This design was run with modified .lib files in place of the original ASAP7 PDK's. Gate delays, capacitances and power were changed (see the excerpt below), so these are not the results of the original ASAP7. The PDK's .lef, .gds and wire RC files are unchanged.

$ cat src/rtl/instr_fetch.sv
// rtl/instr_fetch.sv - single-outstanding-request instruction fetch unit with redirect
// An outstanding memory request is never withdrawn; a redirect while waiting parks in DROP until the ack.
module instr_fetch #(
  parameter logic [31:0] RESET_PC = 32'h0000_0000
) (
  input  logic        clk,
  input  logic        rst_n,
  input  logic        start,
  output logic        mem_req,
  output logic [31:0] mem_addr,
  input  logic        mem_ack,
  input  logic [31:0] mem_rdata,
  output logic [31:0] ir,
  output logic        ir_valid,
  input  logic        ir_taken,
  output logic [31:0] pc,
  input  logic        redirect,
  input  logic [31:0] redirect_pc
);

  typedef enum logic [1:0] {
    IDLE  = 2'd0,
    FETCH = 2'd1,
    FULL  = 2'd2,
    DROP  = 2'd3
  } state_t;

  state_t      state;
  logic [31:0] fetch_pc;

  always_ff @(posedge clk or negedge rst_n) begin
    if (!rst_n) begin
      state    <= IDLE;
      fetch_pc <= RESET_PC;
      pc       <= RESET_PC;
      ir       <= 32'h0;
      ir_valid <= 1'b0;
      mem_req  <= 1'b0;
      mem_addr <= RESET_PC;
    end else begin
      case (state)
        IDLE: begin
          if (redirect) begin
            fetch_pc <= redirect_pc;
          end else if (start) begin
            state    <= FETCH;
            mem_req  <= 1'b1;
            mem_addr <= fetch_pc;
          end
        end
        FETCH: begin
          // mem_req low here means the request for fetch_pc is not yet issued
          if (!mem_req) begin
            if (redirect) begin
              fetch_pc <= redirect_pc;
            end else begin
              mem_req  <= 1'b1;
              mem_addr <= fetch_pc;
            end
          end else if (redirect) begin
            fetch_pc <= redirect_pc;
            if (mem_ack) mem_req <= 1'b0;
            else         state   <= DROP;
          end else if (mem_ack) begin
            ir       <= mem_rdata;
            pc       <= fetch_pc;
            fetch_pc <= fetch_pc + 32'd1;
            ir_valid <= 1'b1;
            mem_req  <= 1'b0;
            state    <= FULL;
          end
        end
        FULL: begin
          if (redirect) begin
            ir_valid <= 1'b0;
            fetch_pc <= redirect_pc;
            mem_req  <= 1'b1;
            mem_addr <= redirect_pc;
            state    <= FETCH;
          end else if (ir_taken) begin
            ir_valid <= 1'b0;
            mem_req  <= 1'b1;
            mem_addr <= fetch_pc;
            state    <= FETCH;
          end
        end
        DROP: begin
          if (redirect) fetch_pc <= redirect_pc;
          if (mem_ack) begin
            mem_req <= 1'b0;
            state   <= FETCH;
          end
        end
        default: state <= IDLE;
      endcase
    end
  end

endmodule
$ cat config.mk
export PLATFORM = asap7
export DESIGN_NAME = instr_fetch
export DESIGN_NICKNAME = d
export VERILOG_FILES = /design/src/rtl/instr_fetch.sv
export SDC_FILE = /design/constraint.sdc
export NUM_CORES = 1
export LEC_CHECK = 0
export ABC_CLOCK_PERIOD_IN_PS = 440
export BUFFER_PORTS_ARGS = -buffer_cell BUFx4_ASAP7_75t_R
export CORE_UTILIZATION = 56
export CORNER = WC
export DETAILED_ROUTE_END_ITERATION = 12
export PLACE_DENSITY = 0.84
export SYNTH_ARGS = -nofsm -noshare
export SYNTH_HDL_FRONTEND = slang
export SYNTH_SLANG_ARGS = --single-unit
export WC_NLDM_LIB_FILES = /design/modified/asap7sc7p5t_AO_RVT_SS_nldm_211120.lib /design/modified/asap7sc7p5t_INVBUF_RVT_SS_nldm_220122.lib /design/modified/asap7sc7p5t_OA_RVT_SS_nldm_211120.lib /design/modified/asap7sc7p5t_SIMPLE_RVT_SS_nldm_211120.lib /design/modified/asap7sc7p5t_SEQ_RVT_SS_nldm_220123.lib
$ cat constraint.sdc
# times in ps, capacitances in fF
create_clock -name clk -period 440 [get_ports clk]
set_clock_uncertainty 20 [all_clocks]
set_input_delay 22 -clock clk [delete_from_list [all_inputs] [get_ports clk]]
set_output_delay 22 -clock clk [all_outputs]
set_load 10 [all_outputs]
$ cat asap7_excerpts/config.mk
# From asap7/config.mk (excerpt)
# The design's config.mk overrides what is set with ?=.
export DONT_USE_CELLS          = *x1p*_ASAP7* *xp*_ASAP7*
export DONT_USE_CELLS          += SDF* ICG*
export PLACE_DENSITY ?= 0.60
export MIN_ROUTING_LAYER       ?= M2
export MIN_CLK_ROUTING_LAYER   ?= M4
export MAX_ROUTING_LAYER       ?= M7
$ cat asap7_excerpts/tech.lef
# From asap7/lef/asap7_tech_1x_201209.lef (excerpt)
LAYER M1
  TYPE ROUTING ;
  DIRECTION VERTICAL ;
  PITCH 0.036 ;
  WIDTH 0.018 ;
END M1
LAYER M2
  TYPE ROUTING ;
  DIRECTION HORIZONTAL ;
  WIDTH 0.018 ;
  PITCH 0.045 0.036 ;
END M2
LAYER M3
  TYPE ROUTING ;
  DIRECTION VERTICAL ;
  PITCH 0.036 ;
  WIDTH 0.018 ;
END M3
LAYER M4
  TYPE ROUTING ;
  DIRECTION HORIZONTAL ;
  PITCH 0.048 ;
  WIDTH 0.024 ;
END M4
LAYER M5
  TYPE ROUTING ;
  DIRECTION VERTICAL ;
  PITCH 0.048 ;
  WIDTH 0.024 ;
END M5
LAYER M6
  TYPE ROUTING ;
  DIRECTION HORIZONTAL ;
  PITCH 0.064 ;
  WIDTH 0.032 ;
END M6
LAYER M7
  TYPE ROUTING ;
  DIRECTION VERTICAL ;
  PITCH 0.064 ;
  WIDTH 0.032 ;
  TYPE ROUTING ;
  DIRECTION VERTICAL ;
END M7
# From asap7/lef/asap7sc7p5t_28_R_1x_220121a.lef (excerpt)
SITE asap7sc7p5t
  CLASS CORE ;
  SIZE 0.054 BY 0.270 ;
END asap7sc7p5t
$ cat asap7_excerpts/setRC.tcl
# From asap7/setRC.tcl (excerpt)
# kohm/um and fF/um, for estimates until the routed wires are extracted.
set_layer_rc -layer M2 -resistance 4.62311E-02 -capacitance 1.84542E-01
set_layer_rc -layer M3 -resistance 3.63251E-02 -capacitance 1.53955E-01
set_layer_rc -layer M4 -resistance 2.03083E-02 -capacitance 1.89434E-01
set_layer_rc -layer M5 -resistance 1.93005E-02 -capacitance 1.71593E-01
set_layer_rc -layer M6 -resistance 1.18619E-02 -capacitance 1.76146E-01
set_layer_rc -layer M7 -resistance 1.25311E-02 -capacitance 1.47030E-01
set_wire_rc -signal -resistance 3.23151E-02 -capacitance 1.73323E-01
set_wire_rc -clock -resistance 5.13971E-02 -capacitance 1.44549E-01
$ cat asap7_excerpts/modified/cells.lib
/* modified .lib (not the original values) */
/* An excerpt, not the whole library; the values are the modified ones that the flow read. It holds,
   for a selection of cell families, the type with the most total area after synthesis (run 1). It
   also covers part of the worst setup path after layout (run 1). Some of that path's arcs have
   their delay table, with only the index points near the path's slews and loads. Of an arc's
   conditions, only those that set its delay on the path are kept. The other tables are samples, cut
   to their first index points. All files have the units and conditions of the first. Everything
   else is left out. */
/* /design/modified/asap7sc7p5t_AO_RVT_SS_nldm_211120.lib (modified) */
library (asap7sc7p5t_AO_RVT_SS_nldm_211120) {
  delay_model : table_lookup;
  capacitive_load_unit (1,ff);
  leakage_power_unit : "1pW";
  time_unit : "1ps";
  voltage_unit : "1V";
  input_threshold_pct_fall : 50;
  input_threshold_pct_rise : 50;
  nom_voltage : 0.63;
  output_threshold_pct_fall : 50;
  output_threshold_pct_rise : 50;
  slew_lower_threshold_pct_fall : 10;
  slew_lower_threshold_pct_rise : 10;
  slew_upper_threshold_pct_fall : 90;
  slew_upper_threshold_pct_rise : 90;
  lu_table_template (delay_template_7x7_x1) {
    variable_1 : input_net_transition;
    variable_2 : total_output_net_capacitance;
  }
  cell (AO21x1_ASAP7_75t_R) {
    area : 0.08748;
    leakage_power () {
      value : 877.564;
    }
    pin (Y) {
      direction : output;
      function : "(A1 * A2) + (B)";
    }
    pin (A1) {
      direction : input;
      capacitance : 0.452765;
      rise_capacitance : 0.452765;
      fall_capacitance : 0.446213;
    }
    pin (A2) {
      direction : input;
      capacitance : 0.464862;
      rise_capacitance : 0.464652;
      fall_capacitance : 0.464862;
    }
    pin (B) {
      direction : input;
      capacitance : 0.465644;
      rise_capacitance : 0.4623;
      fall_capacitance : 0.465644;
    }
  }
  cell (AO21x2_ASAP7_75t_R) {
    area : 0.10206;
    pin (Y) {
      direction : output;
      function : "(A1 * A2) + (B)";
      timing () {
        related_pin : "B";
        timing_sense : positive_unate;
        timing_type : combinational;
        when : "(!A1 * A2)";
        cell_fall (delay_template_7x7_x1) {
          index_1 ("10, 20");
          index_2 ("1.44, 2.88");
          values ( \
            "34.1742, 38.7527", \
            "36.1989, 40.7844" \
          );
        }
      }
    }
    pin (A1) {
      direction : input;
      capacitance : 0.453159;
      rise_capacitance : 0.453159;
      fall_capacitance : 0.447061;
    }
    pin (A2) {
      direction : input;
      capacitance : 0.466124;
      rise_capacitance : 0.466124;
      fall_capacitance : 0.466032;
    }
    pin (B) {
      direction : input;
      capacitance : 0.466653;
      rise_capacitance : 0.46335;
      fall_capacitance : 0.466653;
    }
  }
  cell (AO33x2_ASAP7_75t_R) {
    area : 0.1458;
    pin (Y) {
      direction : output;
      function : "(A1 * A2 * A3) + (B1 * B2 * B3)";
      timing () {
        related_pin : "A3";
        timing_sense : positive_unate;
        timing_type : combinational;
        when : "(A1 * A2 * B1 * B2 * !B3)";
        cell_fall (delay_template_7x7_x1) {
          index_1 ("10, 20, 40");
          index_2 ("1.44, 2.88");
          values ( \
            "55.4028, 61.0955", \
            "57.7478, 63.4358", \
            "62.0315, 67.7118" \
          );
        }
      }
    }
    pin (A1) {
      direction : input;
      capacitance : 0.402299;
      rise_capacitance : 0.399979;
      fall_capacitance : 0.402299;
    }
    pin (A2) {
      direction : input;
      capacitance : 0.347665;
      rise_capacitance : 0.347665;
      fall_capacitance : 0.345113;
    }
    pin (A3) {
      direction : input;
      capacitance : 0.377322;
      rise_capacitance : 0.377322;
      fall_capacitance : 0.373475;
    }
    pin (B1) {
      direction : input;
      capacitance : 0.431332;
      rise_capacitance : 0.431332;
      fall_capacitance : 0.431285;
    }
    pin (B2) {
      direction : input;
      capacitance : 0.380507;
      rise_capacitance : 0.380507;
      fall_capacitance : 0.376075;
    }
    pin (B3) {
      direction : input;
      capacitance : 0.398757;
      rise_capacitance : 0.398757;
      fall_capacitance : 0.393575;
    }
  }
}
/* /design/modified/asap7sc7p5t_INVBUF_RVT_SS_nldm_220122.lib (modified) */
library (asap7sc7p5t_INVBUF_RVT_SS_nldm_211120) {
  lu_table_template (delay_template_7x7_x1) {
    variable_1 : input_net_transition;
    variable_2 : total_output_net_capacitance;
  }
  cell (BUFx2_ASAP7_75t_R) {
    area : 0.0729;
    leakage_power () {
      value : 980.668;
    }
    pin (Y) {
      direction : output;
      function : "A";
      timing () {
        related_pin : "A";
        timing_sense : positive_unate;
        timing_type : combinational;
        cell_fall (delay_template_7x7_x1) {
          index_1 ("10, 20, 40");
          index_2 ("1.44, 2.88, 5.76");
          values ( \
            "19.9527, 23.1026, 28.4819", \
            "22.4117, 25.5728, 30.9449", \
            "27.1927, 30.3589, 35.7097" \
          );
        }
      }
    }
    pin (A) {
      direction : input;
      capacitance : 0.390005;
      rise_capacitance : 0.390005;
      fall_capacitance : 0.389909;
    }
  }
  cell (INVx1_ASAP7_75t_R) {
    area : 0.04374;
    leakage_power () {
      value : 318.221;
    }
    pin (Y) {
      direction : output;
      function : "!A";
      timing () {
        related_pin : "A";
        timing_sense : negative_unate;
        timing_type : combinational;
        cell_rise (delay_template_7x7_x1) {
          index_1 ("5, 10, 20");
          index_2 ("0.72, 1.44, 2.88");
          values ( \
            "6.85586, 10.0901, 16.4763", \
            "8.0768, 11.3333, 17.7269", \
            "10.4949, 13.8199, 20.2278" \
          );
        }
      }
    }
    pin (A) {
      direction : input;
      capacitance : 0.405136;
      rise_capacitance : 0.405136;
      fall_capacitance : 0.404678;
    }
  }
}
/* /design/modified/asap7sc7p5t_OA_RVT_SS_nldm_211120.lib (modified) */
library (asap7sc7p5t_OA_RVT_SS_nldm_211120) {
  lu_table_template (delay_template_7x7_x1) {
    variable_1 : input_net_transition;
    variable_2 : total_output_net_capacitance;
  }
  power_lut_template (power_template_7x7_x1) {
    variable_1 : input_transition_time;
    variable_2 : total_output_net_capacitance;
  }
  cell (OA21x2_ASAP7_75t_R) {
    area : 0.10206;
    leakage_power () {
      value : 1597.24;
    }
    pin (Y) {
      direction : output;
      function : "(A1 * B) + (A2 * B)";
      timing () {
        related_pin : "A1";
        timing_sense : positive_unate;
        timing_type : combinational;
        cell_rise (delay_template_7x7_x1) {
          index_1 ("5, 10, 20");
          index_2 ("1.44, 2.88, 5.76");
          values ( \
            "29.2914, 34.9195, 44.7428", \
            "30.7765, 36.4124, 46.2389", \
            "34.1253, 39.7343, 49.5683" \
          );
        }
      }
      internal_power () {
        related_pin : "B";
        when : "(!A1 * A2)";
        rise_power (power_template_7x7_x1) {
          index_1 ("5, 10");
          index_2 ("1.44, 2.88");
          values ( \
            "0.184456, 0.192559", \
            "0.181876, 0.189693" \
          );
        }
      }
    }
    pin (A1) {
      direction : input;
      capacitance : 0.477095;
      rise_capacitance : 0.472748;
      fall_capacitance : 0.477095;
    }
    pin (A2) {
      direction : input;
      capacitance : 0.504919;
      rise_capacitance : 0.504919;
      fall_capacitance : 0.504195;
    }
    pin (B) {
      direction : input;
      capacitance : 0.494395;
      rise_capacitance : 0.494395;
      fall_capacitance : 0.488759;
    }
  }
}
/* /design/modified/asap7sc7p5t_SIMPLE_RVT_SS_nldm_211120.lib (modified) */
library (asap7sc7p5t_SIMPLE_RVT_SS_nldm_211120) {
  lu_table_template (delay_template_7x7_x1) {
    variable_1 : input_net_transition;
    variable_2 : total_output_net_capacitance;
  }
  power_lut_template (power_template_7x7_x1) {
    variable_1 : input_transition_time;
    variable_2 : total_output_net_capacitance;
  }
  cell (AND2x2_ASAP7_75t_R) {
    area : 0.08748;
    leakage_power () {
      value : 1129.23;
    }
    pin (Y) {
      direction : output;
      function : "(A * B)";
      timing () {
        related_pin : "A";
        timing_sense : positive_unate;
        timing_type : combinational;
        cell_rise (delay_template_7x7_x1) {
          index_1 ("5, 10");
          index_2 ("1.44, 2.88");
          values ( \
            "18.1322, 21.7679", \
            "19.046, 22.6799" \
          );
        }
      }
    }
    pin (A) {
      direction : input;
      capacitance : 0.402746;
      rise_capacitance : 0.402746;
      fall_capacitance : 0.393439;
    }
    pin (B) {
      direction : input;
      capacitance : 0.441349;
      rise_capacitance : 0.440899;
      fall_capacitance : 0.441349;
    }
  }
  cell (NAND2x1_ASAP7_75t_R) {
    area : 0.08748;
    leakage_power () {
      value : 397.761;
    }
    pin (Y) {
      direction : output;
      function : "(!A) + (!B)";
      timing () {
        related_pin : "A";
        timing_sense : negative_unate;
        timing_type : combinational;
        cell_rise (delay_template_7x7_x1) {
          index_1 ("5, 10");
          index_2 ("0.72, 1.44, 2.88");
          values ( \
            "13.7375, 18.0935, 26.622", \
            "15.2465, 19.6399, 28.2037" \
          );
        }
      }
      internal_power () {
        related_pin : "B";
        rise_power (power_template_7x7_x1) {
          index_1 ("5, 10, 20");
          index_2 ("0.72, 1.44");
          values ( \
            "0.168769, 0.174048", \
            "0.161838, 0.168448", \
            "0.156455, 0.160021" \
          );
        }
      }
    }
    pin (A) {
      direction : input;
      capacitance : 0.832409;
      rise_capacitance : 0.832409;
      fall_capacitance : 0.803178;
    }
    pin (B) {
      direction : input;
      capacitance : 0.832;
      rise_capacitance : 0.831917;
      fall_capacitance : 0.832;
    }
  }
  cell (NOR2x1_ASAP7_75t_R) {
    area : 0.08748;
    leakage_power () {
      value : 1014.4;
    }
    pin (Y) {
      direction : output;
      function : "(!A * !B)";
      timing () {
        related_pin : "A";
        timing_sense : negative_unate;
        timing_type : combinational;
        cell_rise (delay_template_7x7_x1) {
          index_1 ("5, 10, 20");
          index_2 ("0.72, 1.44, 2.88");
          values ( \
            "9.4824, 12.6445, 18.8996", \
            "10.5922, 13.7778, 20.0586", \
            "12.5135, 15.7228, 22.0419" \
          );
        }
      }
    }
    pin (A) {
      direction : input;
      capacitance : 0.629937;
      rise_capacitance : 0.611772;
      fall_capacitance : 0.629937;
    }
    pin (B) {
      direction : input;
      capacitance : 0.640288;
      rise_capacitance : 0.640288;
      fall_capacitance : 0.639134;
    }
  }
  cell (OR3x1_ASAP7_75t_R) {
    area : 0.08748;
    leakage_power () {
      value : 624.905;
    }
    pin (Y) {
      direction : output;
      function : "(A) + (B) + (C)";
    }
    pin (A) {
      direction : input;
      capacitance : 0.488769;
      rise_capacitance : 0.488769;
      fall_capacitance : 0.488111;
    }
    pin (B) {
      direction : input;
      capacitance : 0.454704;
      rise_capacitance : 0.448835;
      fall_capacitance : 0.454704;
    }
    pin (C) {
      direction : input;
      capacitance : 0.455167;
      rise_capacitance : 0.447216;
      fall_capacitance : 0.455167;
    }
  }
  cell (OR3x2_ASAP7_75t_R) {
    area : 0.10206;
    pin (Y) {
      direction : output;
      function : "(A) + (B) + (C)";
      timing () {
        related_pin : "C";
        timing_sense : positive_unate;
        timing_type : combinational;
        cell_fall (delay_template_7x7_x1) {
          index_1 ("20, 40");
          index_2 ("2.88, 5.76, 11.52");
          values ( \
            "57.4292, 66.5874, 81.6352", \
            "60.7164, 69.8512, 84.9156" \
          );
        }
      }
    }
    pin (A) {
      direction : input;
      capacitance : 0.489269;
      rise_capacitance : 0.489269;
      fall_capacitance : 0.488412;
    }
    pin (B) {
      direction : input;
      capacitance : 0.452796;
      rise_capacitance : 0.446444;
      fall_capacitance : 0.452796;
    }
    pin (C) {
      direction : input;
      capacitance : 0.479083;
      rise_capacitance : 0.471542;
      fall_capacitance : 0.479083;
    }
  }
  cell (OR4x1_ASAP7_75t_R) {
    area : 0.10206;
    pin (Y) {
      direction : output;
      function : "(A) + (B) + (C) + (D)";
      timing () {
        related_pin : "C";
        timing_sense : positive_unate;
        timing_type : combinational;
        cell_fall (delay_template_7x7_x1) {
          index_1 ("40, 80");
          index_2 ("0.72, 1.44");
          values ( \
            "55.942, 61.6138", \
            "61.7077, 67.473" \
          );
        }
      }
    }
    pin (A) {
      direction : input;
      capacitance : 0.493049;
      rise_capacitance : 0.493049;
      fall_capacitance : 0.490541;
    }
    pin (B) {
      direction : input;
      capacitance : 0.453793;
      rise_capacitance : 0.448098;
      fall_capacitance : 0.453793;
    }
    pin (C) {
      direction : input;
      capacitance : 0.450209;
      rise_capacitance : 0.443173;
      fall_capacitance : 0.450209;
    }
    pin (D) {
      direction : input;
      capacitance : 0.467202;
      rise_capacitance : 0.458609;
      fall_capacitance : 0.467202;
    }
  }
  cell (OR5x1_ASAP7_75t_R) {
    area : 0.11664;
    pin (Y) {
      direction : output;
      function : "(A) + (B) + (C) + (D) + (E)";
      timing () {
        related_pin : "A";
        timing_sense : positive_unate;
        timing_type : combinational;
        cell_fall (delay_template_7x7_x1) {
          index_1 ("20, 40, 80, 160");
          index_2 ("0.72, 1.44");
          values ( \
            "54.7289, 61.1031", \
            "58.5013, 64.8599", \
            "67.2703, 73.6486", \
            "79.9637, 86.4098" \
          );
        }
      }
    }
    pin (A) {
      direction : input;
      capacitance : 0.429922;
      rise_capacitance : 0.429922;
      fall_capacitance : 0.428069;
    }
    pin (B) {
      direction : input;
      capacitance : 0.386918;
      rise_capacitance : 0.381368;
      fall_capacitance : 0.386918;
    }
    pin (C) {
      direction : input;
      capacitance : 0.385543;
      rise_capacitance : 0.378318;
      fall_capacitance : 0.385543;
    }
    pin (D) {
      direction : input;
      capacitance : 0.386682;
      rise_capacitance : 0.378172;
      fall_capacitance : 0.386682;
    }
    pin (E) {
      direction : input;
      capacitance : 0.419786;
      rise_capacitance : 0.410396;
      fall_capacitance : 0.419786;
    }
  }
  cell (TIEHIx1_ASAP7_75t_R) {
    area : 0.04374;
    leakage_power () {
      value : 0.654542;
    }
    pin (H) {
      direction : output;
      function : "1";
    }
  }
  cell (XOR2x2_ASAP7_75t_R) {
    area : 0.16038;
    leakage_power () {
      value : 1382.44;
    }
    pin (Y) {
      direction : output;
      function : "(A * !B) + (!A * B)";
      timing () {
        related_pin : "A";
        timing_sense : positive_unate;
        timing_type : combinational;
        when : "!B";
        cell_rise (delay_template_7x7_x1) {
          index_1 ("5, 10, 20");
          index_2 ("1.44, 2.88, 5.76");
          values ( \
            "21.7057, 25.7177, 32.6303", \
            "22.6628, 26.6662, 33.5739", \
            "24.3116, 28.3148, 35.2114" \
          );
        }
      }
    }
    pin (A) {
      direction : input;
      capacitance : 0.855728;
      rise_capacitance : 0.791342;
      fall_capacitance : 0.855728;
    }
    pin (B) {
      direction : input;
      capacitance : 0.910168;
      rise_capacitance : 0.910168;
      fall_capacitance : 0.902084;
    }
  }
}
/* /design/modified/asap7sc7p5t_SEQ_RVT_SS_nldm_220123.lib (modified) */
library (asap7sc7p5t_SEQ_RVT_SS_nldm_220123) {
  lu_table_template (delay_template_7x7) {
    variable_1 : input_net_transition;
    variable_2 : total_output_net_capacitance;
  }
  power_lut_template (passive_power_template_7x1) {
    variable_1 : input_transition_time;
  }
  cell (DFFASRHQNx1_ASAP7_75t_R) {
    area : 0.37908;
    leakage_power () {
      value : 1401.54;
    }
    pin (QN) {
      direction : output;
      function : "IQN";
      timing () {
        related_pin : "CLK";
        timing_sense : non_unate;
        timing_type : rising_edge;
        cell_fall (delay_template_7x7) {
          index_1 ("5, 10, 20");
          index_2 ("2.88, 5.76");
          values ( \
            "86.232, 103.289", \
            "87.7725, 104.817", \
            "90.8294, 107.882" \
          );
        }
      }
    }
    pin (CLK) {
      direction : input;
      capacitance : 0.325487;
      rise_capacitance : 0.325487;
      fall_capacitance : 0.325047;
      internal_power () {
        when : "(!D * !RESETN * !SETN * !QN)";
        rise_power (passive_power_template_7x1) {
          index_1 ("5, 10, 20");
          values ( \
            "0.303543, 0.301295, 0.297735" \
          );
        }
      }
    }
    pin (D) {
      direction : input;
      capacitance : 0.395858;
      rise_capacitance : 0.395858;
      fall_capacitance : 0.39127;
    }
    pin (RESETN) {
      direction : input;
      capacitance : 0.528019;
      rise_capacitance : 0.528019;
      fall_capacitance : 0.525799;
    }
    pin (SETN) {
      direction : input;
      capacitance : 0.769807;
      rise_capacitance : 0.769807;
      fall_capacitance : 0.769425;
    }
    ff (IQN,IQNN) {
      clear : "!SETN";
      clocked_on : "CLK";
      next_state : "!D";
      preset : "!RESETN";
    }
  }
}
Results with the modified .lib:
Word-level counts from Yosys, hierarchy flattened
Index checks and enable logic that the tools add are counted.
- register bits: 132
- bits in latches: 0
- memory bits (writable): 0
- ROM bits: 0
- output and inout bits: 98
- memories: 0
- add/subtract/negate cells: 1
- multiply operators: 0
- div/mod/pow operators: 0
- $lt $le $gt $ge: 0
- equal/unequal tests: 14
- shifts and indexed selects: 0
- muxes and demuxes: 37
- bitwise logic cells: 1
- reduce and logical (&&, ||, !) cells: 9
- operators with widths (cell ; number):
    2-to-1 mux 32 bit ; 10
    case mux 32 bit (3 select lines) ; 1
    case mux 32 bit (2 select lines) ; 1
    adder 32 x 1 -> 32 bit, second input constant ; 1
    2-to-1 mux 2 bit ; 9
    != test 2 bit, second input constant ; 7
    2-to-1 mux 1 bit ; 13
    != test 3 bit, second input constant ; 3
    case mux 2 bit (4 select lines) ; 1
    AND reduction 4 bit ; 2
    AND reduction 7 bit ; 1
    AND reduction 6 bit ; 1
    AND reduction 5 bit ; 1
    == test 2 bit, second input constant ; 2
    != test 4 bit, second input constant ; 1
    case mux 1 bit (4 select lines) ; 1
    nonzero test 3 bit ; 1
    OR reduction 3 bit ; 1
    == test 2 x 1 -> 1 bit, second input constant ; 1
    zero test 2 bit ; 1
    case mux 1 bit (2 select lines) ; 1
    nonzero test 2 bit ; 1
    NOT 1 bit ; 1

Logic depth before layout (Yosys ltp)
Gate-level depths: netlist (run 1).
- depth in word-level cells: 5
- gate-level depth with buffers: 8
- mapped depth without buffers: 5

Worst setup path after synthesis (run 1)
OpenSTA, ideal clock, no wires.
- path kind: register -> register
- start point: register fetch_pc[10]
- end point: register fetch_pc[28]
- library setup time: 27.8 ps
- arrival: 364.4 ps
- data required time: 392.2 ps
- path slack: 27.8 ps
- cell stages (with the launch flop): 7
- buffers on the path: 1
- period minus slack after synthesis: 412.2 ps
- cell sequence: DFFASRHQNx1 > OR4x2 > OR3x2 > BUFx6f > OR5x1 > XOR2x2 > AO21x1
- word-level cells in the longest chain between the ends: 5
- ends and longest elaborated chain (what ; line ; RTL):
    start: declaration ; 29 ; logic [31:0] fetch_pc;
    start signal: assignment ; 44 ; fetch_pc <= redirect_pc;
    start signal: assignment ; 55 ; fetch_pc <= redirect_pc;
    start signal: assignment ; 61 ; fetch_pc <= redirect_pc;
    adder 32 x 1 -> 32 bit ; 67 ; fetch_pc <= fetch_pc + 32'd1;
    2-to-1 mux 32 bit ; 64 ; end else if (mem_ack) begin
    2-to-1 mux 32 bit ; 60 ; end else if (redirect) begin
    2-to-1 mux 32 bit ; 53 ; if (!mem_req) begin
    case mux 32 bit (2 select lines) ; 41 ; case (state)
Every way passes these cells. The select of a mux whose other input is x is not followed.
A chain may end at the register's enable or synchronous reset.

Final worst setup path (run 1)
- start point: register fetch_pc[0]
- end point: register fetch_pc[18]
The elaborated chain is that of the path after synthesis.

Cells and area after synthesis (run 1), for the excerpt's cell types
- instances and area (library cell ; number ; area of all instances (µm²)):
    DFFASRHQNx1 ; 132 ; 50.039
    OA21x2 ; 85 ; 8.675
    NAND2x1 ; 89 ; 7.786
    AO21x1 ; 71 ; 6.211
    AND2x2 ; 60 ; 5.249
    INVx1 ; 110 ; 4.811
    BUFx2 ; 42 ; 3.062
    XOR2x2 ; 15 ; 2.406
    OR3x1 ; 20 ; 1.750
    NOR2x1 ; 16 ; 1.400
    OR4x1 ; 11 ; 1.123
    OR5x1 ; 7 ; 0.816
    AO33x2 ; 1 ; 0.146
    AO21x2 ; 1 ; 0.102
    OR3x2 ; 1 ; 0.102
    TIEHIx1 ; 1 ; 0.044
    other types (25) ; 93 ; 11.474
    all cells ; 755 ; 105.195

Slew, load and delay along the final worst setup path (run 1)
Extracted parasitics: loads include the wires, and delays are computed at the effective capacitance, not at the whole load.
- path kind: register -> register
- launch clock arrival: 70.6 ps
- arcs (library cell ; pins ; edges ; input wire delay (ps) ; input transition (ps) ; fanout ; load capacitance (fF) ; cell delay (ps)):
    DFFASRHQNx1 ; CLK->QN ; rise->fall ; 0.0 ; 12.2 ; 5 ; 3.48 ; 91.9
    OR5x1 ; A->Y ; fall->fall ; 0.2 ; 55.5 ; 1 ; 0.77 ; 62.3
    OR3x2 ; C->Y ; fall->fall ; 0.1 ; 23.7 ; 15 ; 9.98 ; 77.1
    OR4x1 ; C->Y ; fall->fall ; 1.7 ; 63.6 ; 1 ; 0.52 ; 57.7
    AO33x2 ; A3->Y ; fall->fall ; 0.1 ; 19.1 ; 1 ; 0.56 ; 54.0
    AO21x2 ; B->Y ; fall->fall ; 0.0 ; 17.2 ; 1 ; 0.69 ; 33.2
    BUFx2 ; A->Y ; fall->fall ; 0.1 ; 12.8 ; 1 ; 0.65 ; 18.9
- arrival: 468.0 ps
- data required time: 482.6 ps
- path slack: 14.6 ps

Results with the modified .lib:
==> reports/summary.txt, run 1 <==
Status - completed
Global Route Usage Sum - 0.1279
Routed vias - 8662
Post-synth top area share - 0.4757
Commonest cells after routing, fill and taps aside - BUFx4 (168), BUFx2 (159), DFFASRHQNx1 (132), TIEHIx1 (132), INVx1 (110)
Core area - 184.4 um2
Ys async rst share - 1.000
FF-to-FF End - fetch_pc[18]$_DFFE_PN0P_
Worst reg2reg path startpoint - fetch_pc[0]$_DFFE_PN0P_
Reg2Reg Depth - 6
Average wire per standard cell - 1.913 um
Largest net degree at the start of global routing - 92
Post-layout util - 0.7944
Die ar. - 246.6 um2
Most common cell after layout, fill and taps aside - BUFx4
Netlist cell types - 41
Sum Neg Setup Slack - 0 ps
Drt drc - 0
Fraction of layout cells with a size suffix above 1 - 0.4886
Yosys reg bits - 132
Clock power frac - 0.152
Largest cells by area after synthesis - DFFASRHQNx1 (48%), OA21x2 (8.2%), NAND2x1 (7.4%)
Internal power - 1.376 mW
RSZ-0062 raised after global routing - no
First-pass GRT wire length - 4.068 mm
CTS Root Cell - BUFx4
Final clock period utilization by the worst path - 0.9668
Starting DRT DRC Count - 180
Pleak - 733.2 nW
Power Total - 2.137 mW
GRT overflow - 0
CP max FO - 15
Post-CTS setup buffer count - 0
Final Hold Viols - 0
Worst-Margin Slew - 152.2 ps
HPWL after DPL - 1.693 mm
Sw Ratio - 0.3554
Required time of the critical path - 483 ps
Syn Inst Count - 755
Dpl cells - 1138
VDD IR max - 4.990 mV
Max Freq - 2351 MHz
CTS Hold Bufs - 155
Die W - 15.71 um
Mapped Avg Cell Area - 0.1393 um2
RD Place Congestion - 0.5606
Synth Flop Type - DFFASRHQNx1
Psw - 0.7594 mW
Synth Cell Area - 105.2 um2
Slew Limit Fails - 0
Hold slack - 0.4426 ps
Antenna-violating nets left - 0
Fin cells - 1326
Max Buffers Root-to-Sink - 2
Drt first pass iters - 3
Area grow syn2layout - 39.28%
Top-Level Pins - 168
Final wirelength - 2.537 mm
Final setup violation count - 0
Initial core utilization - 0.5704
Post-synth top area cell - DFFASRHQNx1
Type of destination of the critical path - flop
Worst EP arrival - 468 ps
TritonCTS clock tree - done
Max Cap Violations - 0
Reg-to-reg setup timing slack - 15 ps
Port-buffer cells - 167
CTS sink cnt - 132
Vias in the first global route - 8226
Rel. slew slack - 0.5242
Seq/Total Area, Yosys - 0.4757
Clk pin slew, worst setup/hold paths - 13 ps
Power Dens Cells - 14580 nW/um2
Ant. Diodes - 0
Via density per instance - 6.532
Crit path launch type - flop
Register share of total power - 0.314
Tmin final - 425.4 ps
Fillcell total - 787
Final #Nets - 1283
Worst Hold Class - in2async
Kind of critical path - reg2reg
Row count - 50
Inserted Clock Buffers - 17
Combinational Power Share - 0.534
Synth warn - 1
H-tree lvl count - 4
Skew-Pair Late Insertion Delay - 71 ps
Die Y - 15.71 um
## stage by stage
step | setup WS [ps] | cell area (um2)
6_report | 14.59 | 146.5
5_1_grt | 6.897 | 146.5
3_5_place_dp | 27.22 | 129.8
3_3_place_gp | 33.15 | 129.8
2_1_floorplan | 27.83 | 110.9
4_1_cts | 19.05 | 146.4
## metal layers
metal	routed length [um]	vias to the layer above	GRT usage
M7	0	-	0
M6	0	0	0
M5	103	2	0.03417
M4	296	118	0.03527
M3	1362	648	0.2866
M2	774	4671	0.2634
M1	-	3223	-
## cell usage after synthesis, types with 2 or more instances
| cell type | n |
|---|---|
| BUFx4 | 2 |
| OR3x1 | 20 |
| AND3x1 | 8 |
| BUFx2 | 42 |
| OAI21x1 | 8 |
| OA211x2 | 3 |
| OA31x2 | 2 |
| OR5x2 | 8 |
| OR4x2 | 5 |
| OR4x1 | 11 |
| NOR2x1 | 16 |
| AO21x1 | 71 |
| BUFx3 | 5 |
| INVx1 | 110 |
| AOI22x1 | 3 |
| AOI21x1 | 2 |
| XNOR2x2 | 6 |
| NOR3x1 | 4 |
| XOR2x2 | 15 |
| DFFASRHQNx1 | 132 |
| OR2x2 | 10 |
| BUFx6f | 6 |
| NAND2x1 | 89 |
| AO221x1 | 2 |
| AOI211x1 | 2 |
| OR5x1 | 7 |
| BUFx8 | 2 |
| AND2x2 | 60 |
| AO22x1 | 3 |
| AND4x1 | 6 |
| OA21x2 | 85 |
## power groups by stage
stage / Combinational [mW] / Clock (mW) / Sequential (mW)
after floorplan: 0.822 / 0 / 0.669
final: 1.14 / 0.324 / 0.671
after CTS: 1.14 / 0.325 / 0.670
after global placement: 1.11 / 0 / 0.673
after global routing: 1.17 / 0.335 / 0.677
after detailed placement: 1.11 / 0 / 0.674
## worst max-delay path by stage
stage / to / depth (start not counted) / slack (ps) / start
2_1_floorplan: fetch_pc[28]$_DFFE_PN0P_ / 6 / 28 / fetch_pc[10]$_DFFE_PN0P_
3_3_place_gp: fetch_pc[26]$_DFFE_PN0P_ / 5 / 33 / fetch_pc[0]$_DFFE_PN0P_
3_5_place_dp: fetch_pc[26]$_DFFE_PN0P_ / 5 / 27 / fetch_pc[0]$_DFFE_PN0P_
4_1_cts: fetch_pc[18]$_DFFE_PN0P_ / 6 / 19 / fetch_pc[0]$_DFFE_PN0P_
5_1_grt: fetch_pc[18]$_DFFE_PN0P_ / 6 / 7 / fetch_pc[0]$_DFFE_PN0P_
6_report: fetch_pc[18]$_DFFE_PN0P_ / 6 / 15 / fetch_pc[0]$_DFFE_PN0P_
## state kept, by name, summed over array words and instances, names as in the netlist
signal / cells
pc: 32
mem_req: 1
state: 2
fetch_pc: 32
mem_addr: 32
ir: 32
ir_valid: 1
## cell families after synthesis
| logic type | count (synthesis) | synth area share |
|---|---|---|
| XOR/XNOR | 21 | 0.03202 |
| AND/OR/NAND/NOR | 247 | 0.2179 |
| buffers and inverters | 169 | 0.09425 |
| other | 1 | 0.0004158 |
| flip-flops | 132 | 0.4757 |
| AO/OA/AOI/OAI | 185 | 0.1798 |
## cell type report
| class | instances | area [um2] | area share |
|---|---|---|---|
| multi-input cells | 453 | 45.21 | 0.3086 |
| clock buffers | 27 | 4.826 | 0.03294 |
| repair buffers | 366 | 32.46 | 0.2215 |
| tie cells | 132 | 5.774 | 0.03941 |
| clock inverters | 5 | 0.4228 | 0.002886 |
| well taps | 100 | 2.916 | 0.01990 |
| flip-flops and latches | 132 | 50.04 | 0.3415 |
| inverters | 111 | 4.870 | 0.03324 |
## critical path, cell delays in order (launching register included)
cell         delay [ps]
DFFASRHQNx1          92
OR5x1                62
OR3x2                77
OR4x1                58
AO33x2               54
AO21x2               33
BUFx2                19
Power figures use the tool's default switching activity.
==> inputs of run 2 (changes only) <==
Settings changed: SETUP_SLACK_MARGIN set to 30.0.
Results with the modified .lib:
==> run 2 against run 1 <==
Worst setup slack better by 16 ps. Critical path type unchanged. Die area stayed put. Hold slack better by 4.0 ps. Count of clock-buffer cells in the layout is 4 lower. Largest cell class unchanged. Flip-flop and latch count stayed put. Cell area is 0.63% higher. Combinational power hardly changed.
==> reports/summary.txt, run 2 (synthesis results as in run 1) <==
Most common cell after layout, fill and taps aside - BUFx4
Drt first pass iters - 6 (+3)
GRT overflow - 0 (unchanged)
TritonCTS clock tree - done
Status - completed
Fin cells - 1330 (+0.30%)
Routed vias - 8778 (+1.3%)
Fraction of layout cells with a size suffix above 1 - 0.4911 (+0.002476)
Final #Nets - 1287 (+0.31%)
Type of destination of the critical path - flop
Vias in the first global route - 8187 (-0.47%)
Final setup violation count - 0 (unchanged)
Crit path launch type - flop
Rel. slew slack - 0.5041 (-0.02014)
Final Hold Viols - 0 (unchanged)
Sum Neg Setup Slack - 0 ps (unchanged)
Worst-Margin Slew - 158.7 ps (+6.446 ps)
Inserted Clock Buffers - 17 (unchanged)
Port-buffer cells - 167 (unchanged)
Ant. Diodes - 0 (unchanged)
Global Route Usage Sum - 0.1298 (+0.001906)
CTS sink cnt - 132 (unchanged)
Dpl cells - 1138 (unchanged)
Drt drc - 0 (unchanged)
CP max FO - 6 (-9)
Row count - 50 (unchanged)
Post-place instance area - 129.8 um2 (about the same)
Starting DRT DRC Count - 188 (+4.4%)
RD Place Congestion - 0.5691 (+1.5%)
Clk pin slew, worst setup/hold paths - 13 ps (about the same)
Max Cap Violations - 0 (unchanged)
Die Y - 15.71 um (unchanged)
RSZ-0062 raised after global routing - yes
Kind of critical path - reg2reg
Die W - 15.71 um (unchanged)
Power Total - 2.150 mW (+0.63%)
Pleak - 743.3 nW (+1.4%)
Slew Limit Fails - 0 (unchanged)
M3 routed WL - 1.395 mm (+2.4%)
Top-Level Pins - 168 (unchanged)
Die ar. - 246.6 um2 (unchanged)
Largest net degree at the start of global routing - 102 (+11%)
Post-layout util - 0.7994 (+0.004981)
HPWL after DPL - 1.701 mm (+0.45%)
Power Dens Cells - 14580 nW/um2 (about the same)
Area grow syn2layout - 40.15%
CTS Root Cell - BUFx4
Skew-Pair Late Insertion Delay - 73 ps (+2 ps)
First-pass GRT wire length - 4.076 mm (+0.20%)
Average wire per standard cell - 1.948 um (+1.8%)
Worst Hold Class - in2reg
Commonest cells after routing, fill and taps aside - BUFx4 (168), BUFx2 (156), DFFASRHQNx1 (132), TIEHIx1 (132), INVx1 (110)
VDD IR max - 5.302 mV (+6.3%)
Final wirelength - 2.591 mm (+2.1%)
Core area - 184.4 um2 (unchanged)
Via density per instance - 6.600 (+1.0%)
M2 Wirelength - 772 um (-0.26%)
Antenna-violating nets left - 0 (unchanged)
M4 wire len - 305 um (+3.0%)
H-tree lvl count - 4 (unchanged)
Required time of the critical path - 462 ps (-20 ps)
Max Freq - 2441 MHz (+3.8%)
Max Buffers Root-to-Sink - 2 (unchanged)
Final clock period utilization by the worst path - 0.9310 (-0.03581)
Design area - 147.4 um2 (+0.63%)
Worst EP arrival - 432 ps (-36 ps)
Initial core utilization - 0.5704 (unchanged)
Tmin final - 409.7 ps (-15.75 ps)
-- run 2: per-layer routing --
| metal | vias to the layer above | global-route usage | share of wire |
|---|---|---|---|
| M7 | - | 0 | 0 |
| M6 | 0 | 0 | 0 |
| M5 | 0 | 0.04017 | 0.046 |
| M4 | 138 | 0.03880 | 0.12 |
| M3 | 686 | 0.2851 | 0.54 |
| M2 | 4723 | 0.2665 | 0.30 |
| M1 | 3231 | - | - |
-- run 2: worst paths after layout --
check / startpoint / end / slack [ps] / cells after the start
hold / removal: redirect_pc[21] / fetch_pc[21]$_DFFE_PN0P_ / 4 / 6
max in group asynchronous: rst_n / mem_addr[13]$_DFFE_PN0P_ / 332 / 5
hold reg to reg: pc[25]$_DFFE_PN0P_ / pc[25]$_DFFE_PN0P_ / 46 / 1
min in group asynchronous: rst_n / state[1]$_DFFE_PN0P_ / 12 / 5
setup / recovery: fetch_pc[15]$_DFFE_PN0P_ / fetch_pc[23]$_DFFE_PN0P_ / 30 / 5
setup reg to reg: fetch_pc[15]$_DFFE_PN0P_ / fetch_pc[23]$_DFFE_PN0P_ / 30 / 5
-- run 2: through the flow --
stage               setup WS, ps  hold slack, ps
floorplan                  30.33          -21.45
global placement           34.32           13.72
detailed placement         30.36           14.02
CTS                        33.08          0.3249
global route               22.61           1.089
finish                     30.35           4.438
-- run 2: worst max-delay path: stages (launching register included) --
cell	delay [ps]
DFFASRHQNx1	74
OR5x1	89
OR2x4	59
OR5x2	80
XOR2x2	35
AO21x1	22
-- run 2: layout make-up --
class / count / area (um2)
clock inverters: 9 / 1.079
fillers: 798 / 37.00
flip-flops and latches: 132 / 50.04
repair buffers: 370 / 32.83
tie cells: 132 / 5.774
inverters: 111 / 4.870
clock buffers: 23 / 4.695
well taps: 100 / 2.916
multi-input cells: 453 / 45.23
-- run 2: power by group --
part | internal [mW] | switching, mW | leakage, nW
Clock | 0.237 | 0.0976 | 57.2
Sequential | 0.626 | 0.0466 | 114
Combinational | 0.516 | 0.626 | 572
-- run 2: timing repair --
| item | in CTS | in global routing |
|---|---|---|
| pin swaps | 1 | 0 |
| gates resized for setup | 0 | 1 |
| endpoints found under the hold margin | 106 | 1 |
| hold buffers | 154 | 1 |
| setup buffers | 5 | 0 |
| endpoints found under the setup margin | 4 | 9 |
==> inputs of run 3 (changes only) <==
Settings changed: CORE_MARGIN set to 1.5.
Results with the modified .lib:
==> run 3 against run 2 <==
Maximum frequency up 0.93%. Sequential power about the same. Routed wire length increased by 6.1%. Clock power grew 3%. Combinational power hardly changed. Non-clock buffer count up 9. Hold slack lost 0.094 ps. Largest power group unchanged. Final cell count rose by 0.75%. Via count is 0.92% higher. Count of clock-buffer cells in the layout grew 1. Flip-flop and latch count unchanged.
==> reports/summary.txt, run 3 (synthesis results as in run 1) <==
Status - completed
Die Y - 16.71 um (+6.4%)
Combinational Power Share - 0.532 (about the same)
Drt drc - 0 (unchanged)
Row count - 50 (unchanged)
RD Place Congestion - 0.5670 (-0.37%)
Max Buffers Root-to-Sink - 2 (unchanged)
Die ar. - 279.1 um2 (+13%)
Reg2Reg Depth - 6 (+1)
Worst reg2reg path startpoint - fetch_pc[0]$_DFFE_PN0P_
CP max-delay cell - DFFASRHQNx1
Sequential cell area - 50.04 um2 (unchanged)
CTS sink cnt - 132 (unchanged)
Worst-Margin Slew - 236.7 ps (+78.01 ps)
Hold EP - fetch_pc[19]$_DFFE_PN0P_
Worst hold path depth - 6 (unchanged)
Pleak - 756.9 nW (+1.8%)
HPWL after DPL - 1.815 mm (+6.7%)
Slew Limit Fails - 0 (unchanged)
Global Route Usage Sum - 0.1171 (-0.01262)
First-pass GRT wire length - 4.232 mm (+3.8%)
TritonCTS clock tree - done
VDD IR max - 5.017 mV (-5.4%)
Fillcell total - 768 (-3.8%)
Sw Ratio - 0.3565 (-0.001787)
Register share of total power - 0.309 (-0.004)
Worst EP arrival - 429 ps (-3 ps)
Clk pin slew, worst setup/hold paths - 13 ps (about the same)
M4 wire len - 307 um (+0.66%)
Top-Level Pins - 168 (unchanged)
Starting DRT DRC Count - 189 (+0.53%)
Power Total - 2.177 mW (+1.2%)
Design area - 148.7 um2 (+0.88%)
Sum Neg Setup Slack - 0 ps (unchanged)
Core area - 184.4 um2 (unchanged)
Hold Crit Start - redirect_pc[19]
Skew-Pair Late Insertion Delay - 72 ps (about the same)
Final Hold Viols - 0 (unchanged)
Fin cells - 1340 (+0.75%)
Rel. slew slack - 0.2603 (-0.2438)
Multi-input gate area - 45.31 um2 (+0.19%)
Commonest cells after routing, fill and taps aside - BUFx4 (168), BUFx2 (156), DFFASRHQNx1 (132), TIEHIx1 (132), INVx1 (110)
Internal power - 1.400 mW (+1.5%)
Port-buffer cells - 167 (unchanged)
Uppermost routed layer - M5
Final setup violation count - 0 (unchanged)
Area grow syn2layout - 41.39%
Final clock period utilization by the worst path - 0.9225 (-0.008556)
Final wirelength - 2.748 mm (+6.1%)
CP max stage delay - 90 ps (about the same)
Worst Hold Class - in2reg
FF-to-FF End - fetch_pc[29]$_DFFE_PN0P_
Die W - 16.71 um (+6.4%)
Final #Nets - 1297 (+0.78%)
RSZ-0062 raised after global routing - no
GRT overflow - 0 (unchanged)
CTS Root Cell - BUFx4
Reg-to-reg setup timing slack - 34 ps (+4 ps)
M3 routed WL - 1.492 mm (+7.0%)
Fraction of layout cells with a size suffix above 1 - 0.4944 (+0.003298)
Hold slack - 4.344 ps (-0.09404 ps)
Required time of the critical path - 463 ps (about the same)
Type of destination of the critical path - flop
Kind of critical path - reg2reg
Max Freq - 2464 MHz (+0.93%)
Tmin final - 405.9 ps (-3.765 ps)
Final WS setup - 34.11 ps (+3.765 ps)
Psw - 0.7759 mW (+0.74%)
Max Cap Violations - 0 (unchanged)
Clock power frac - 0.159 (+0.003)
Power Dens Cells - 14640 nW/um2 (+0.37%)
Routed vias - 8859 (+0.92%)
Vias in the first global route - 8210 (+0.28%)
Drt first pass iters - 4 (-2)
Initial core utilization - 0.5704 (unchanged)
Post-layout util - 0.8064 (+0.007035)
Largest net degree at the start of global routing - 89 (-13%)
Most common cell after layout, fill and taps aside - BUFx4
Inserted Clock Buffers - 17 (unchanged)
H-tree lvl count - 4 (unchanged)
Antenna-violating nets left - 0 (unchanged)
CP max FO - 9 (+3)
Ant. Diodes - 0 (unchanged)
Worst slack at placement - 28.66 ps (-1.699 ps)
Via density per instance - 6.611 (+0.17%)
Average wire per standard cell - 2.051 um (+5.3%)
Post-place instance area - 130.4 um2 (+0.43%)
M2 Wirelength - 828 um (+7.3%)
CP cell instances - OR5x1 > OR3x2 > BUFx3 > OR4x2 > XOR2x2 > AO21x1
Crit path launch type - flop
Dpl cells - 1143 (+0.44%)
## run 3: cell types whose count changed in the layout (fill, tap and decap cells not counted), sizes merged
cell,delta
OR3,+1
INV,-2
CKINVDC,+1
BUF,+10
## run 3: cell type report
class                   instances  area share
well taps                     100     0.01961
inverters                     111     0.03274
tie cells                     132     0.03882
multi-input cells             454      0.3047
flip-flops and latches        132      0.3364
repair buffers                379      0.2264
clock inverters                 8    0.007940
clock buffers                  24     0.03333
## run 3: power groups by stage
stage	registers, mW	clock network [mW]	logic (mW)
2_1_floorplan	0.669	0	0.822
3_3_place_gp	0.674	0	1.12
3_5_place_dp	0.676	0	1.12
4_1_cts	0.672	0.347	1.15
5_1_grt	0.678	0.355	1.19
6_report	0.673	0.346	1.16
## run 3: critical path, delay by kind of cell, from the launching register on
kind                      cells  cell delay (ps)
buffers and inverters         1               25
AOI/OAI and AO/OA             1               21
and+or+nand+nor               3              186
xor gates and xnor gates      1               33
DFF                           1               90
## run 3: how the worst max path moves through the flow
stage                                        start                        to  cells after the start
after floorplan           fetch_pc[10]$_DFFE_PN0P_  fetch_pc[29]$_DFFE_PN0P_                      6
after global placement     fetch_pc[1]$_DFFE_PN0P_  fetch_pc[27]$_DFFE_PN0P_                      5
after detailed placement   fetch_pc[1]$_DFFE_PN0P_  fetch_pc[24]$_DFFE_PN0P_                      5
after CTS                  fetch_pc[7]$_DFFE_PN0P_  fetch_pc[14]$_DFFE_PN0P_                      6
after global routing       fetch_pc[7]$_DFFE_PN0P_  fetch_pc[14]$_DFFE_PN0P_                      6
final                      fetch_pc[0]$_DFFE_PN0P_  fetch_pc[29]$_DFFE_PN0P_                      6
## run 3: layer usage
layer	GRT usage	up-vias
M7	0	-
M3	0.2610	733
M2	0.2382	4744
M1	-	3253
M5	0.03607	0
M4	0.03198	129
M6	0	0
## run 3: timing repair
| action | in CTS | in global routing |
|---|---|---|
| hold buffers | 154 | 1 |
| setup buffers | 3 | 6 |
| cloned | 0 | 1 |
| pin swaps | 1 | 2 |
| gates resized for setup | 0 | 1 |
| setup endpoints to repair | 4 | 11 |
| endpoints found under the hold margin | 191 | 1 |
